===== config.mk =====
export PLATFORM = asap7
export DESIGN_NAME = uart_rx_ctrl
export DESIGN_NICKNAME = d
export VERILOG_FILES = /design/src/rtl/uart_rx_ctrl.sv
export SDC_FILE = /design/constraint.sdc
export NUM_CORES = 1
export LEC_CHECK = 0
export ABC_AREA = 1
export ABC_CLOCK_PERIOD_IN_PS = 310
export BUFFER_PORTS_ARGS = -buffer_cell BUFx2_ASAP7_75t_R
export CAP_MARGIN = 20
export CORE_MARGIN = 0.75
export CORE_UTILIZATION = 35
export CORNER = BC
export CTS_CLUSTER_DIAMETER = 20
export DETAILED_ROUTE_END_ITERATION = 6
export GPL_ROUTABILITY_DRIVEN = 1
export MAX_ROUTING_LAYER = M5
export PLACE_DENSITY = 0.63
export SLEW_MARGIN = 20
export SYNTH_ARGS = -nofsm -noshare
export SYNTH_HDL_FRONTEND = slang
export SYNTH_SLANG_ARGS = --single-unit
export TNS_END_PERCENT = 20

===== constraint.sdc =====
# times in ps, capacitances in fF
create_clock -name UCLK -period 310 [get_ports UCLK]
set_clock_uncertainty 20 [all_clocks]
set_input_delay 15.5 -clock UCLK [delete_from_list [all_inputs] [get_ports UCLK]]
set_output_delay 15.5 -clock UCLK [all_outputs]
set_load 1 [all_outputs]

===== src/rtl/uart_rx_ctrl.sv =====
// UART receive frame controller: sequences start/data/parity/stop on a
// 16x sample tick, hands the mid-start sample to an external checker.
module uart_rx_ctrl #(
    parameter int DATA_WIDTH = 8,
    parameter int OVERSAMPLE = 16
) (
    input  logic                  UCLK,
    input  logic                  reset,
    input  logic                  sample_tick,
    input  logic                  rx_in,
    input  logic                  parity_en,
    input  logic                  parity_odd,
    output logic                  start_chk_en,
    output logic                  start_chk_bit,
    input  logic                  start_bit_error,
    output logic [DATA_WIDTH-1:0] data_out,
    output logic                  data_valid,
    output logic                  parity_error,
    output logic                  stop_error,
    output logic                  busy
);

    localparam int TW = $clog2(OVERSAMPLE);
    localparam int BW = (DATA_WIDTH > 1) ? $clog2(DATA_WIDTH) : 1;
    localparam logic [TW-1:0] TICK_MID  = TW'(OVERSAMPLE / 2 - 1);
    localparam logic [TW-1:0] TICK_LAST = TW'(OVERSAMPLE - 1);
    localparam logic [BW-1:0] BIT_LAST  = BW'(DATA_WIDTH - 1);

    typedef enum logic [2:0] {
        IDLE,
        START,
        START_CHK,
        DATA,
        PARITY,
        STOP
    } state_e;

    state_e                state_q, state_d;
    logic [TW-1:0]         tick_q, tick_d;
    logic [BW-1:0]         bit_q, bit_d;
    logic [DATA_WIDTH-1:0] shift_q, shift_d;
    logic                  pen_q, pen_d;
    logic                  podd_q, podd_d;
    logic                  perr_flag_q, perr_flag_d;
    logic [DATA_WIDTH-1:0] data_out_q, data_out_d;
    logic                  dv_q, dv_d;
    logic                  perr_q, perr_d;
    logic                  serr_q, serr_d;

    logic start_seen;
    logic bit_sample;

    assign start_seen = sample_tick && !rx_in;
    assign bit_sample = sample_tick && (tick_q == TICK_LAST);

    always_ff @(posedge UCLK or negedge reset) begin
        if (!reset) begin
            state_q     <= IDLE;
            tick_q      <= '0;
            bit_q       <= '0;
            shift_q     <= '0;
            pen_q       <= 1'b0;
            podd_q      <= 1'b0;
            perr_flag_q <= 1'b0;
            data_out_q  <= '0;
            dv_q        <= 1'b0;
            perr_q      <= 1'b0;
            serr_q      <= 1'b0;
        end else begin
            state_q     <= state_d;
            tick_q      <= tick_d;
            bit_q       <= bit_d;
            shift_q     <= shift_d;
            pen_q       <= pen_d;
            podd_q      <= podd_d;
            perr_flag_q <= perr_flag_d;
            data_out_q  <= data_out_d;
            dv_q        <= dv_d;
            perr_q      <= perr_d;
            serr_q      <= serr_d;
        end
    end

    always_comb begin
        state_d = state_q;
        case (state_q)
            IDLE:      if (start_seen) state_d = START;
            START:     if (sample_tick && (tick_q == TICK_MID)) state_d = START_CHK;
            START_CHK: state_d = start_bit_error ? IDLE : DATA;
            DATA:      if (bit_sample && (bit_q == BIT_LAST)) state_d = pen_q ? PARITY : STOP;
            PARITY:    if (bit_sample) state_d = STOP;
            STOP:      if (bit_sample) state_d = IDLE;
            default:   state_d = IDLE;
        endcase
    end

    always_comb begin
        tick_d      = tick_q;
        bit_d       = bit_q;
        shift_d     = shift_q;
        pen_d       = pen_q;
        podd_d      = podd_q;
        perr_flag_d = perr_flag_q;
        data_out_d  = data_out_q;
        dv_d        = 1'b0;
        perr_d      = perr_q;
        serr_d      = serr_q;
        if (sample_tick && (state_q inside {DATA, PARITY, STOP})) begin
            tick_d = bit_sample ? '0 : tick_q + TW'(1);
        end
        case (state_q)
            IDLE: begin
                if (start_seen) begin
                    tick_d      = '0;
                    bit_d       = '0;
                    shift_d     = '0;
                    pen_d       = parity_en;
                    podd_d      = parity_odd;
                    perr_flag_d = 1'b0;
                end
            end
            START: begin
                if (sample_tick) tick_d = (tick_q == TICK_MID) ? '0 : tick_q + TW'(1);
            end
            START_CHK: begin
                // a tick landing here already counts toward the first data bit
                tick_d = sample_tick ? TW'(1) : '0;
                bit_d  = '0;
            end
            DATA: begin
                if (bit_sample) begin
                    shift_d[bit_q] = rx_in;
                    bit_d = (bit_q == BIT_LAST) ? '0 : bit_q + BW'(1);
                end
            end
            PARITY: begin
                if (bit_sample) perr_flag_d = rx_in != ((^shift_q) ^ podd_q);
            end
            STOP: begin
                if (bit_sample) begin
                    dv_d       = 1'b1;
                    data_out_d = shift_q;
                    perr_d     = perr_flag_q;
                    serr_d     = !rx_in;
                end
            end
            default: ;
        endcase
    end

    always_comb begin
        start_chk_en  = (state_q == START) && sample_tick && (tick_q == TICK_MID);
        start_chk_bit = start_chk_en && rx_in;
        busy          = (state_q != IDLE);
    end

    assign data_out     = data_out_q;
    assign data_valid   = dv_q;
    assign parity_error = perr_q;
    assign stop_error   = serr_q;

endmodule


## Word level (Yosys, flattened, before mapping)

Cells that the tools add are included.

| operators by class | value |
|---|---|
| bitwise logic cells | 1 |
| eq/ne operators | 15 |
| reductions and logical operators | 23 |
| $lt $le $gt $ge | 2 |
| multiplexer cells | 30 |
| add/sub/neg operators | 2 |

Operator list:

| cell | count |
|---|---|
| $mux 3 | 8 |
| $mux 4 | 5 |
| $pmux 3 s6 | 1 |
| $mux 8 | 2 |
| $pmux 8 s2 | 1 |
| $ne 2x2->1 const B | 6 |
| $pmux 4 s3 | 1 |
| $eq 3x3->1 const B | 3 |
| $logic_and 1x1->1 | 9 |
| $pmux 3 s3 | 1 |
| $reduce_and 3->1 | 3 |
| $reduce_bool 3->1 | 3 |
| $bwmux 8 | 1 |
| $reduce_xor 8->1 | 1 |
| $mux 1 | 7 |
| $eq 3x2->1 const B | 2 |
| $reduce_and 5->1 | 1 |
| $add 4x1->4 const B | 1 |
| $eq 4x3->1 const B | 1 |
| $eq 4x4->1 const B | 1 |
| $lt 3x4->1 const B | 1 |
| $reduce_and 2->1 | 2 |
| $reduce_bool 2->1 | 2 |
| $add 3x1->3 const B | 1 |
| 9 further kinds | 9 |

| storage, ports and cells | value |
|---|---|
| bits in registers | 32 |
| input bits | 7 |
| logic and storage cells | 84 |

## Depth between registers and ports, before layout

Gate-level depths: netlist of the first run.

| depth | value |
|---|---|
| depth in word-level cells | 7 |
| gate-level depth with buffers | 10 |

## Least setup slack after synthesis of the first run

OpenSTA, ideal clock, no wires.

| path | value |
|---|---|
| kind | register to register |
| from | reg tick_q[0] |
| to | reg shift_q[7] |
| period minus slack after synthesis | 210.0 ps |
| stages on the path, launching flop included | 8 |
| data arrival time | 175.5 ps |
| path slack | 100.0 ps |
| data required time | 275.4 ps |
| path buffers | 1 |
| cells stage by stage | DFFASRHQNx1 NOR2x2 NAND2x2 NOR2x1 BUFx4f AOI21x1 OA21x2 OR2x2 |

| on the way | value |
|---|---|
| cells in the longest elaborated chain, start to end | 4 |

RTL lines:

| what | RTL line | source |
|---|---|---|
| start: declaration | 39 | `logic [TW-1:0] tick_q, tick_d;` |
| start signal: assignment | 71 | `tick_q <= tick_d;` |
| $eq 4x4->1 | 54 | `assign bit_sample = sample_tick && (tick_q == TICK_LAST);` |
| $logic_and 1x1->1 | 54 |  |
| $ne 2x2->1 (no source line) | n/a |  |
| $reduce_and 3->1 (no source line) | n/a |  |
| end signal: assignment | 73 | `shift_q <= shift_d;` |
| end: declaration | 41 | `logic [DATA_WIDTH-1:0] shift_q, shift_d;` |

No other way between the ends.
A chain may end at the register's enable or synchronous reset.

## Final worst setup path of the first run

| path | value |
|---|---|
| from | reg state_q[0] |
| to | reg state_q[2] |

| on the way | value |
|---|---|
| cells in the longest elaborated chain, start to end | 3 |

RTL lines:

| what | RTL line | source |
|---|---|---|
| start: declaration | 38 | `state_e state_q, state_d;` |
| start signal: assignment | 70 | `state_q <= state_d;` |
| $eq 3x2->1 (tied with other cells) | 86 | `case (state_q)` |
| $ne 2x2->1 (no source line) | n/a |  |
| $reduce_and 5->1 (no source line) | n/a |  |

Several ways; a longest one is shown, not always the timed one.

==> results of run 1 <==
[cells in the mapped netlist]
master | n | area share
TIEHIx1 | 1 | 0.0014
NOR2x1 | 24 | 0.066
AND3x2 | 1 | 0.0032
AND2x4 | 1 | 0.0046
AND4x1 | 8 | 0.026
OR5x1 | 1 | 0.0037
XOR2x1 | 1 | 0.0055
AO21x2 | 7 | 0.023
INVx4 | 1 | 0.0028
BUFx2 | 1 | 0.0023
OR2x2 | 8 | 0.022
AOI21x1 | 5 | 0.018
OR3x1 | 1 | 0.0028
INVx1 | 32 | 0.044
AO21x1 | 18 | 0.050
INVx2 | 9 | 0.017
AND3x1 | 20 | 0.055
XOR2x2 | 5 | 0.025
NAND2x1 | 14 | 0.039
OA21x2 | 4 | 0.013
NOR2x2 | 5 | 0.023
OR4x1 | 1 | 0.0032
OAI21x1 | 12 | 0.044
AND2x2 | 6 | 0.017
DFFASRHQNx1 | 32 | 0.38
BUFx3 | 4 | 0.011
AO32x1 | 1 | 0.0037
BUFx4f | 1 | 0.0037
NOR3x1 | 3 | 0.015
NAND3x1 | 4 | 0.020
NAND2x2 | 7 | 0.032
INVx3 | 1 | 0.0023
XNOR2x2 | 2 | 0.010
BUFx6f | 2 | 0.0092
[sequential cells by signal (all words and copies together), names as in the netlist]
| signal | cells |
|---|---|
| stop_error | 1 |
| perr_flag_q | 1 |
| bit_q | 3 |
| data_out | 8 |
| parity_error | 1 |
| podd_q | 1 |
| data_valid | 1 |
| pen_q | 1 |
| state_q | 3 |
| tick_q | 4 |
| shift_q | 8 |
[worst max path at each step]
| stage | cells past startpoint | from | slack [ps] | endpoint |
|---|---|---|---|---|
| after floorplan | 7 | tick_q[0]$_DFF_PN0_ | 100 | shift_q[7]$_DFFE_PN0P_ |
| after global placement | 8 | state_q[0]$_DFFE_PN0P_ | 67 | state_q[1]$_DFFE_PN0P_ |
| after detailed placement | 8 | state_q[0]$_DFFE_PN0P_ | 62 | state_q[2]$_DFFE_PN0P_ |
| after CTS | 5 | state_q[0]$_DFFE_PN0P_ | 59 | start_chk_bit |
| after global routing | 8 | state_q[0]$_DFFE_PN0P_ | 49 | state_q[2]$_DFFE_PN0P_ |
| final | 8 | state_q[0]$_DFFE_PN0P_ | 58 | state_q[2]$_DFFE_PN0P_ |
[area by class of cell]
class | count | area (sq um) | share of cell area
clock buffer | 7 | 0.671 | 0.0179
tap | 70 | 2.04 | 0.0545
multi-input combinational | 159 | 16.6 | 0.444
sequential | 32 | 12.1 | 0.324
clock inverter | 1 | 0.0729 | 0.00195
tie | 32 | 1.40 | 0.0374
timing repair buffer | 33 | 2.42 | 0.0646
inverter | 43 | 2.08 | 0.0557
[per-layer routing]
metal	up-vias	GRT usage	part of all wire
M7	-	-	0
M4	13	0.0174	0.073
M6	0	-	0
M3	69	0.118	0.50
M1	867	-	-
M5	0	0.0161	0.019
M2	1141	0.133	0.40
[cells by family after synthesis]
kind of cell | share of synthesized area
simple gates | 0.332
buf+inv | 0.0919
compound gates | 0.151
flops | 0.382
xor+xnor | 0.0409
other cells | 0.00138
[stage by stage]
step                      power (W)  hold WS, ps  instances  setup WS (ps)   util
final                      0.000632         3.07        377           58.3  0.417
after global routing       0.000664        0.251        377           49.3  0.417
after CTS                  0.000636         1.54        377           58.6  0.417
after detailed placement   0.000522         10.9        357           62.2  0.399
after global placement     0.000518         10.5        357           67.3  0.399
after floorplan            0.000506        -21.4        274            100      -
[power breakdown]
group | total, W | switching, W | internal, W
clock | 0.000105 | 0.0000561 | 0.0000493
sequential | 0.000169 | 0.0000381 | 0.000131
combinational | 0.000358 | 0.000217 | 0.000141
total | 0.000632 | 0.000311 | 0.000321
[worst reg2reg max path: cells and delay by family, from the launching register on]
kind                   cells  stage delay [ps]
buffers and inverters      2               44
flip-flops                 1               72
AO/OA/AOI/OAI              2               27
AND/OR/NAND/NOR            4               78
[cells in the final DEF (no fill, tap or decap), drive strengths merged]
cell / n
NAND3: 4
OR3: 1
DFFASRHQN: 32
AND4: 8
BUF: 40
OAI21: 12
NOR2: 29
OA21: 4
AOI21: 5
AND2: 7
NOR3: 3
AO21: 25
OR5: 1
TIEHI: 32
XNOR2: 2
NAND2: 21
XOR2: 6
OR2: 8
AND3: 21
INV: 44
OR4: 1
AO32: 1
==> key figures, run 1 <==
Detailed routing
  – Vias/cell: 5.54
  – M2 WL: 209 um
  – Drt wl/cell: 1.38 um
  – DR WL M3: 262 um
  – WL M4: 38 um
  – Antenna Violating Nets Remaining: 0
  – WL final: 521 um
  – Initial DRC Count: 21
  – Vias after detailed routing: 2090
  – Detailed Routing Iterations Pass 1: 3
  – Remaining DRCs: 0

Synth
  – Seq/Total Area, Yosys: 0.382
  – Unique masters post-synth: 34
  – FF+latch count, synth: 32
  – Yosys warnings: 1
  – Synth Cell Area: 31.7 sq um
  – Post-Synthesis Cells: 243
  – Mean post-synth cell area: 0.131 sq um

Setup path
  – Crit end category: register
  – Critical path class: reg -> reg
  – Critical path buffers and inverters: 2
  – Critical path launch point type: register
  – Cells along the critical path: NOR2x2, NAND2x2, INVx2, OAI21x1, NAND3x1, INVx2, NAND2x1, OAI21x1
  – FF-to-FF End: state_q[2]$_DFFE_PN0P_
  – Reg2reg setup slack: 58 ps
  – Top delay family on crit path: simple AND/OR/NAND/NOR gates
  – Critical Path RT: 318 ps
  – Reg-to-reg startpoint: state_q[0]$_DFFE_PN0P_
  – Crit Path Max Fanout: 12
  – Max incr delay on CP: 72 ps
  – CP arrival: 259 ps
  – R2r worst-path depth: 8
  – Worst path slowest cell: DFFASRHQNx1

Global routing
  – First-pass GRT wire length: 925 um
  – GR Overflow Total: 0
  – Largest net degree at the start of global routing: 33
  – Tot GR Track Use: 0.0759
  – Vias in the first global route: 2091

Clock network
  – Clock sink count: 32
  – H-tree Lvls: 2
  – Post-CTS sizing: 0
  – Worst skew pair latency: 38 ps
  – Number of CTS-inserted buffers: 5
  – TritonCTS clock tree: built
  – Clock slew seen by the registers of the worst setup and hold paths: 24 ps
  – Hold buffers post-CTS: 12
  – Setup Fix Bufs, Post-CTS: 0
  – Clock Tree Buf Depth: 2
  – CTS root buf: BUFx2

Timing
  – Slew headroom: 0.677
  – Final hold viol count: 0
  – Min Tclk post-route: 252 ps
  – Final Cycle Share: 0.812
  – RSZ-0062 raised after global routing: no
  – Worst Tran Pin Value: 103 ps
  – Setup total negative slack: 0 ps
  – Fmax: 3970 MHz
  – Setup violators final: 0
  – Final Max Slew Viols: 0

Die
  – Initial Util: 0.353
  – Num ports: 21
  – Die span in y: 11.0 um
  – Die width: 11.0 um
  – Die footprint: 121 sq um
  – Core area: 89.8 sq um
  – Number of core rows: 35

Pwr
  – Peak supply drop: 0.00417 V
  – Leak Pwr: 19.7 nW
  – PwrDens: 16900 nW/um^2

Finish
  – Filler Cells Inserted: 477
  – ANT cells: 0
  – Area Growth Syn to Fin: 18.1%
  – Post-route cell area: 37.5 sq um
  – Final net count: 313
  – Layout cell share with drive strength beyond 1: 0.319

Placement
  – DP HPWL: 415 um
  – Number of port buffers: 20
  – RD Place Congestion: 0.546
  – Cell Area, Placed: 35.8 sq um

Job
  – Max-cap viol count: 0

Status
  – Status: finished clean

Hold path
  – Worst hold path startpoint: parity_en
  – Hold Crit Endpoint: pen_q$_DFFE_PN0P_
  – Hold path depth: 5
  – Hold WC Path Type: in -> reg
(Power assumes the default switching activity.)
==> run 2, diff against run 1 <==
- ABC_CLOCK_PERIOD_IN_PS: 310 -> 260
- clock period: 310 -> 260 ps (I/O delays scaled with it)
==> run 2 against run 1 <==
Effect of this change: worst hold slack got worse by 2.9 ps; clock power up 21%; core utilization up 0.34 points; total power increased by 20%; wire length is 1.7% higher; first-iteration DRC count rose by 9.5%; combinational power rose by 20%; via count up 0.53%; count of clock-buffer cells in the layout unchanged; highest routed layer unchanged; global-route usage barely moved; non-clock buffer count is 4 higher; register-to-register slack lost 33 ps.
==> key figures, run 2 (same netlist as run 1, synthesis figures left out) <==
Status
  – Status: finished clean (unchanged)

Detailed routing
  – WL final: 530 um (was 521 um)
  – Vias after detailed routing: 2101 (was 2090)
  – Drt wl/cell: 1.39 um (was 1.38 um)
  – Vias/cell: 5.51 (was 5.54)
  – Detailed Routing Iterations Pass 1: 2 (was 3)
  – Initial DRC Count: 23 (was 21)
  – Remaining DRCs: 0 (unchanged)
  – Antenna Violating Nets Remaining: 0 (unchanged)

Clock network
  – Clock sink count: 32 (unchanged)
  – CTS root buf: BUFx2 (unchanged)
  – Clock slew seen by the registers of the worst setup and hold paths: 25 ps (was 24 ps)
  – TritonCTS clock tree: built (unchanged)
  – Number of CTS-inserted buffers: 5 (unchanged)
  – H-tree Lvls: 2 (unchanged)
  – Setup Fix Bufs, Post-CTS: 0 (unchanged)
  – Clock Tree Buf Depth: 2 (unchanged)
  – Worst skew pair latency: 39 ps (was 38 ps)

Die
  – Num ports: 21 (unchanged)
  – Core area: 89.8 sq um (unchanged)
  – Number of core rows: 35 (unchanged)
  – Initial Util: 0.353 (unchanged)
  – Die footprint: 121 sq um (unchanged)
  – Die span in y: 11.0 um (unchanged)
  – Die width: 11.0 um (unchanged)

Placement
  – DP HPWL: 418 um (was 415 um)
  – RD Place Congestion: 0.551 (was 0.546)
  – Number of port buffers: 20 (unchanged)

Finish
  – Most frequent cells in the layout: BUFx2, INVx1, DFFASRHQNx1, TIEHIx1, NOR2x1 (unchanged)
  – Commonest non-fill, non-tap cell in the layout: BUFx2 (unchanged)
  – Filler Cells Inserted: 477 (unchanged)
  – Multi-input gate area: 16.6 sq um (unchanged)
  – Sequential cell area: 12.1 sq um (unchanged)
  – Area Growth Syn to Fin: 19.0% (was 18.1%)
  – Final net count: 317 (was 313)
  – ANT cells: 0 (unchanged)
  – Layout cell share with drive strength beyond 1: 0.328 (was 0.319)

Setup path
  – Crit Path Max Fanout: 7 (was 12)
  – Max incr delay on CP: 72 ps (about the same)
  – Critical path class: reg -> out (was reg -> reg)
  – CP arrival: 216 ps (was 259 ps)
  – Most Frequent Cell on Critical Path: AND3x1
  – Top delay family on crit path: flip-flops (was simple AND/OR/NAND/NOR gates)
  – Crit end category: output port (was register)
  – Critical path buffers and inverters: 2 (unchanged)
  – Critical Path RT: 227 ps (was 318 ps)
  – Cells along the critical path: INVx2, AND3x1, AND3x1, AND2x2, BUFx2 (was NOR2x2, NAND2x2, INVx2, OAI21x1, NAND3x1, INVx2, NAND2x1, OAI21x1)
  – Critical path launch point type: register (unchanged)
  – Worst path slowest cell: DFFASRHQNx1 (unchanged)

Global routing
  – First-pass GRT wire length: 923 um (was 925 um)
  – Vias in the first global route: 2023 (was 2091)
  – GR Overflow Total: 0 (unchanged)
  – Tot GR Track Use: 0.0761 (was 0.0759)
  – Largest net degree at the start of global routing: 33 (unchanged)

Pwr
  – PwrDens: 20100 nW/um^2 (was 16900 nW/um^2)
  – Leak Pwr: 19.9 nW (was 19.7 nW)
  – Tot Pwr: 0.000759 W (was 0.000632 W)
  – Peak supply drop: 0.00480 V (was 0.00417 V)

Timing
  – Final hold slack: 0.173 ps (was 3.07 ps)
  – Worst Tran Pin Value: 129 ps (was 103 ps)
  – Slew headroom: 0.598 (was 0.677)
  – Final Max Slew Viols: 0 (unchanged)
  – RSZ-0062 raised after global routing: no (unchanged)
  – Min Tclk post-route: 249 ps
  – Fmax: 4020 MHz
  – Setup violators final: 0 (unchanged)
  – Final hold viol count: 0 (unchanged)
  – Setup total negative slack: 0 ps (unchanged)
  – Final Cycle Share: 0.957

Hold path
  – Hold WC Path Type: in -> reg (unchanged)

Job
  – Max-cap viol count: 0 (unchanged)
==> run 2: cell count changes in the layout (fill, tap and decap cells not counted) <==
cell | previous run | this run
BUFx2 | 38 | 41
BUFx3 | 1 | 2
==> run 2: through the flow <==
step           setup WS, ps  area (sq um)  instances   util
2_1_floorplan          50.0          33.1        274      -
3_3_place_gp           32.7          35.9        358  0.400
3_5_place_dp           28.0          35.9        358  0.400
4_1_cts                11.5          37.7        380  0.420
5_1_grt                3.16          37.8        381  0.420
6_report               11.1          37.8        381  0.420
==> run 2: final timing paths <==
| kind | from | depth (start not counted) | slack (ps) | end |
|---|---|---|---|---|
| max | state_q[0]$_DFFE_PN0P_ | 5 | 11 | start_chk_bit |
| min | sample_tick | 4 | 0.2 | tick_q[0]$_DFF_PN0_ |
| max reg2reg | state_q[0]$_DFFE_PN0P_ | 8 | 25 | state_q[1]$_DFFE_PN0P_ |
| min reg2reg | tick_q[2]$_DFF_PN0_ | 1 | 24 | tick_q[2]$_DFF_PN0_ |
| max in group asynchronous | reset | 5 | 174 | data_out[0]$_DFFE_PN0P_ |
| min in group asynchronous | reset | 5 | 7 | parity_error$_DFFE_PN0P_ |
==> run 2: layer usage <==
metal  routed length [um]  global-route usage  vias up
M5                      9              0.0154        0
M4                     30              0.0171       13
M1                      -                   -      876
M7                      0                   -        -
M6                      0                   -        0
M3                    272               0.124       64
M2                    218               0.128     1148
==> run 2: final cells by class <==
cell class | count | area share
Clock inverter | 1 | 0.00193
Timing Repair Buffer | 37 | 0.0722
Clock buffer | 7 | 0.0178
Inverter | 43 | 0.0552
Tap cell | 70 | 0.0541
Tie cell | 32 | 0.0371
Multi-Input combinational cell | 159 | 0.441
Sequential cell | 32 | 0.321
==> run 2: worst reg2reg max path, stage delays in order (launching register included) <==
cell and delay [ps]:
DFFASRHQNx1 72, NOR2x2 20, NAND2x2 17, INVx2 23, OAI21x1 20, NAND3x1 26
INVx2 14, AOI21x1 12, NOR2x1 9
==> run 2: what timing repair did <==
| item | in CTS | in global routing |
|---|---|---|
| hold endpoints to repair | 48 | 3 |
| hold buffers | 14 | 1 |
| resized for setup | 0 | 0 |
| setup endpoints to repair | 0 | 0 |
==> run 2: where the power goes <==
group	switching (W)	internal, W
registers	0.0000456	0.000156
clock network	0.0000685	0.0000588
logic	0.000258	0.000172
total	0.000372	0.000387
==> run 3, diff against run 2 <==
- CTS_CLUSTER_DIAMETER: 20 -> default
- MAX_ROUTING_LAYER: M5 -> default
==> run 3 against run 2 <==
Effect of this change: sequential share of layout area barely moved; worst setup slack better by 2.7 ps; sequential power barely moved; final cell count stayed put; first-iteration DRC count rose by 83%; critical endpoint unchanged; fmax up 1.1%; count of clock-buffer cells in the layout shrank 1; critical path type unchanged; non-clock buffer count did not move; final area hardly changed; total power is 0.16% higher; worst hold slack gained 1.3 ps; via count fell by 0.43%.
==> key figures, run 3 (same netlist as run 1, synthesis figures left out) <==
Setup path
  – CP arrival: 213 ps (was 216 ps)
  – Crit Path Max Fanout: 7 (unchanged)
  – Crit end category: output port (unchanged)
  – Max incr delay on CP: 72 ps (about the same)
  – Most Frequent Cell on Critical Path: AND3x1 (unchanged)
  – Critical path class: reg -> out (unchanged)
  – Worst path slowest cell: DFFASRHQNx1 (unchanged)
  – Top delay family on crit path: flip-flops (unchanged)
  – Cells along the critical path: INVx2, AND3x1, AND3x1, AND2x2, BUFx2 (unchanged)
  – Critical Path RT: 227 ps (about the same)
  – Critical path launch point type: register (unchanged)
  – Critical path buffers and inverters: 2 (unchanged)

Finish
  – Final cell count without fillers: 381 (unchanged)
  – Commonest non-fill, non-tap cell in the layout: BUFx2 (unchanged)
  – Final net count: 317 (unchanged)
  – Layout cell share with drive strength beyond 1: 0.328 (unchanged)
  – Utilization after layout: 0.421 (was 0.420)
  – ANT cells: 0 (unchanged)
  – Most frequent cells in the layout: BUFx2, INVx1, DFFASRHQNx1, TIEHIx1, NOR2x1 (unchanged)
  – Filler Cells Inserted: 499 (was 477)
  – Area Growth Syn to Fin: 19.1% (was 19.0%)

Clock network
  – Clock sink count: 32 (unchanged)
  – Worst skew pair latency: 39 ps (about the same)
  – Post-CTS sizing: 0 (unchanged)
  – Number of CTS-inserted buffers: 5 (unchanged)
  – Clock slew seen by the registers of the worst setup and hold paths: 26 ps (was 25 ps)
  – CTS root buf: BUFx2 (unchanged)
  – H-tree Lvls: 2 (unchanged)
  – TritonCTS clock tree: built (unchanged)
  – Clock Tree Buf Depth: 2 (unchanged)

Die
  – Die span in y: 11.0 um (unchanged)
  – Num ports: 21 (unchanged)
  – Die width: 11.0 um (unchanged)
  – Die footprint: 121 sq um (unchanged)
  – Initial Util: 0.353 (unchanged)
  – Core area: 89.8 sq um (unchanged)
  – Number of core rows: 35 (unchanged)

Detailed routing
  – Remaining DRCs: 0 (unchanged)
  – Detailed Routing Iterations Pass 1: 3 (was 2)
  – Vias/cell: 5.49 (was 5.51)
  – DR WL M3: 282 um (was 272 um)
  – WL M4: 33 um (was 30 um)
  – Drt wl/cell: 1.41 um (was 1.39 um)
  – WL final: 536 um (was 530 um)
  – Top sig layer: M5 (unchanged)
  – M2 WL: 212 um (was 218 um)
  – Initial DRC Count: 42 (was 23)
  – Antenna Violating Nets Remaining: 0 (unchanged)
  – Vias after detailed routing: 2092 (was 2101)

Timing
  – Final hold viol count: 0 (unchanged)
  – Setup total negative slack: 0 ps (unchanged)
  – Final Cycle Share: 0.947 (was 0.957)
  – Slew headroom: 0.685 (was 0.598)
  – Setup violators final: 0 (unchanged)
  – Min Tclk post-route: 246 ps (was 249 ps)
  – Final Max Slew Viols: 0 (unchanged)
  – Worst Tran Pin Value: 101 ps (was 129 ps)
  – RSZ-0062 raised after global routing: no (unchanged)
  – Fmax: 4060 MHz (was 4020 MHz)
  – Fin worst setup slack: 13.8 ps (was 11.1 ps)

Placement
  – Number of port buffers: 20 (unchanged)
  – DP HPWL: 422 um (was 418 um)
  – RD Place Congestion: 0.518 (was 0.551)
  – Cells after DPL: 358 (unchanged)
  – Place WS: 27.9 ps (was 28.0 ps)

Pwr
  – PwrDens: 20100 nW/um^2 (about the same)
  – Peak supply drop: 0.00512 V (was 0.00480 V)
  – Tot Pwr: 0.000761 W (was 0.000759 W)
  – Leak Pwr: 19.9 nW (about the same)

Global routing
  – Tot GR Track Use: 0.0590 (was 0.0761)
  – First-pass GRT wire length: 924 um (was 923 um)
  – Vias in the first global route: 2072 (was 2023)
  – GR Overflow Total: 0 (unchanged)
  – Largest net degree at the start of global routing: 33 (unchanged)

Job
  – Max-cap viol count: 0 (unchanged)

Status
  – Status: finished clean (unchanged)

Hold path
  – Hold WC Path Type: in -> reg (unchanged)
==> run 3: metal layers <==
metal | vias up | global-route usage
M6 | 0 | 0
M5 | 0 | 0.0157
M7 | - | 0
M3 | 58 | 0.128
M1 | 875 | -
M2 | 1146 | 0.125
M4 | 13 | 0.0171
==> run 3: worst min-delay path, cell delays in order <==
cell and delay, ps:
BUFx2 10, BUFx2 20, AO32x1 18, AO21x1 13
==> run 3: repair_timing <==
item                                   in CTS  in global routing
setup buffers                               0                  0
hold buffers                               14                  1
endpoints found under the hold margin      47                  1
==> run 3: layout make-up <==
class | count | area (sq um) | area share
Multi-Input combinational cell | 159 | 16.6 | 0.440
Sequential cell | 32 | 12.1 | 0.321
Timing Repair Buffer | 37 | 2.73 | 0.0722
Inverter | 43 | 2.08 | 0.0552
Tap cell | 70 | 2.04 | 0.0540
Tie cell | 32 | 1.40 | 0.0371
Clock buffer | 6 | 0.598 | 0.0158
Clock inverter | 2 | 0.160 | 0.00425
==> run 3: metrics by stage <==
step	hold slack (ps)	area, sq um
finish	1.50	37.8
CTS	0.176	37.7
floorplan	-23.9	33.1
global route	0.866	37.8
detailed placement	8.41	35.9
global placement	8.11	35.9
==> run 3: final timing paths <==
path                            cells past startpoint  slack, ps                      end              startpoint
worst max-delay path                                5         14            start_chk_bit  state_q[0]$_DFFE_PN0P_
min in group asynchronous                           4          4  perr_flag_q$_DFFE_PN0P_                   reset
worst min-delay path                                4          1      tick_q[0]$_DFF_PN0_             sample_tick
max in group asynchronous                           4        196      tick_q[2]$_DFF_PN0_                   reset
worst max register to register                      8         26   state_q[1]$_DFFE_PN0P_  state_q[0]$_DFFE_PN0P_
worst min register to register                      1         24      tick_q[2]$_DFF_PN0_     tick_q[2]$_DFF_PN0_
==> run 3: where the power goes <==
| part | switching [W] | internal, W |
|---|---|---|
| logic | 0.000259 | 0.000172 |
| clock network | 0.0000719 | 0.0000565 |
| registers | 0.0000453 | 0.000156 |
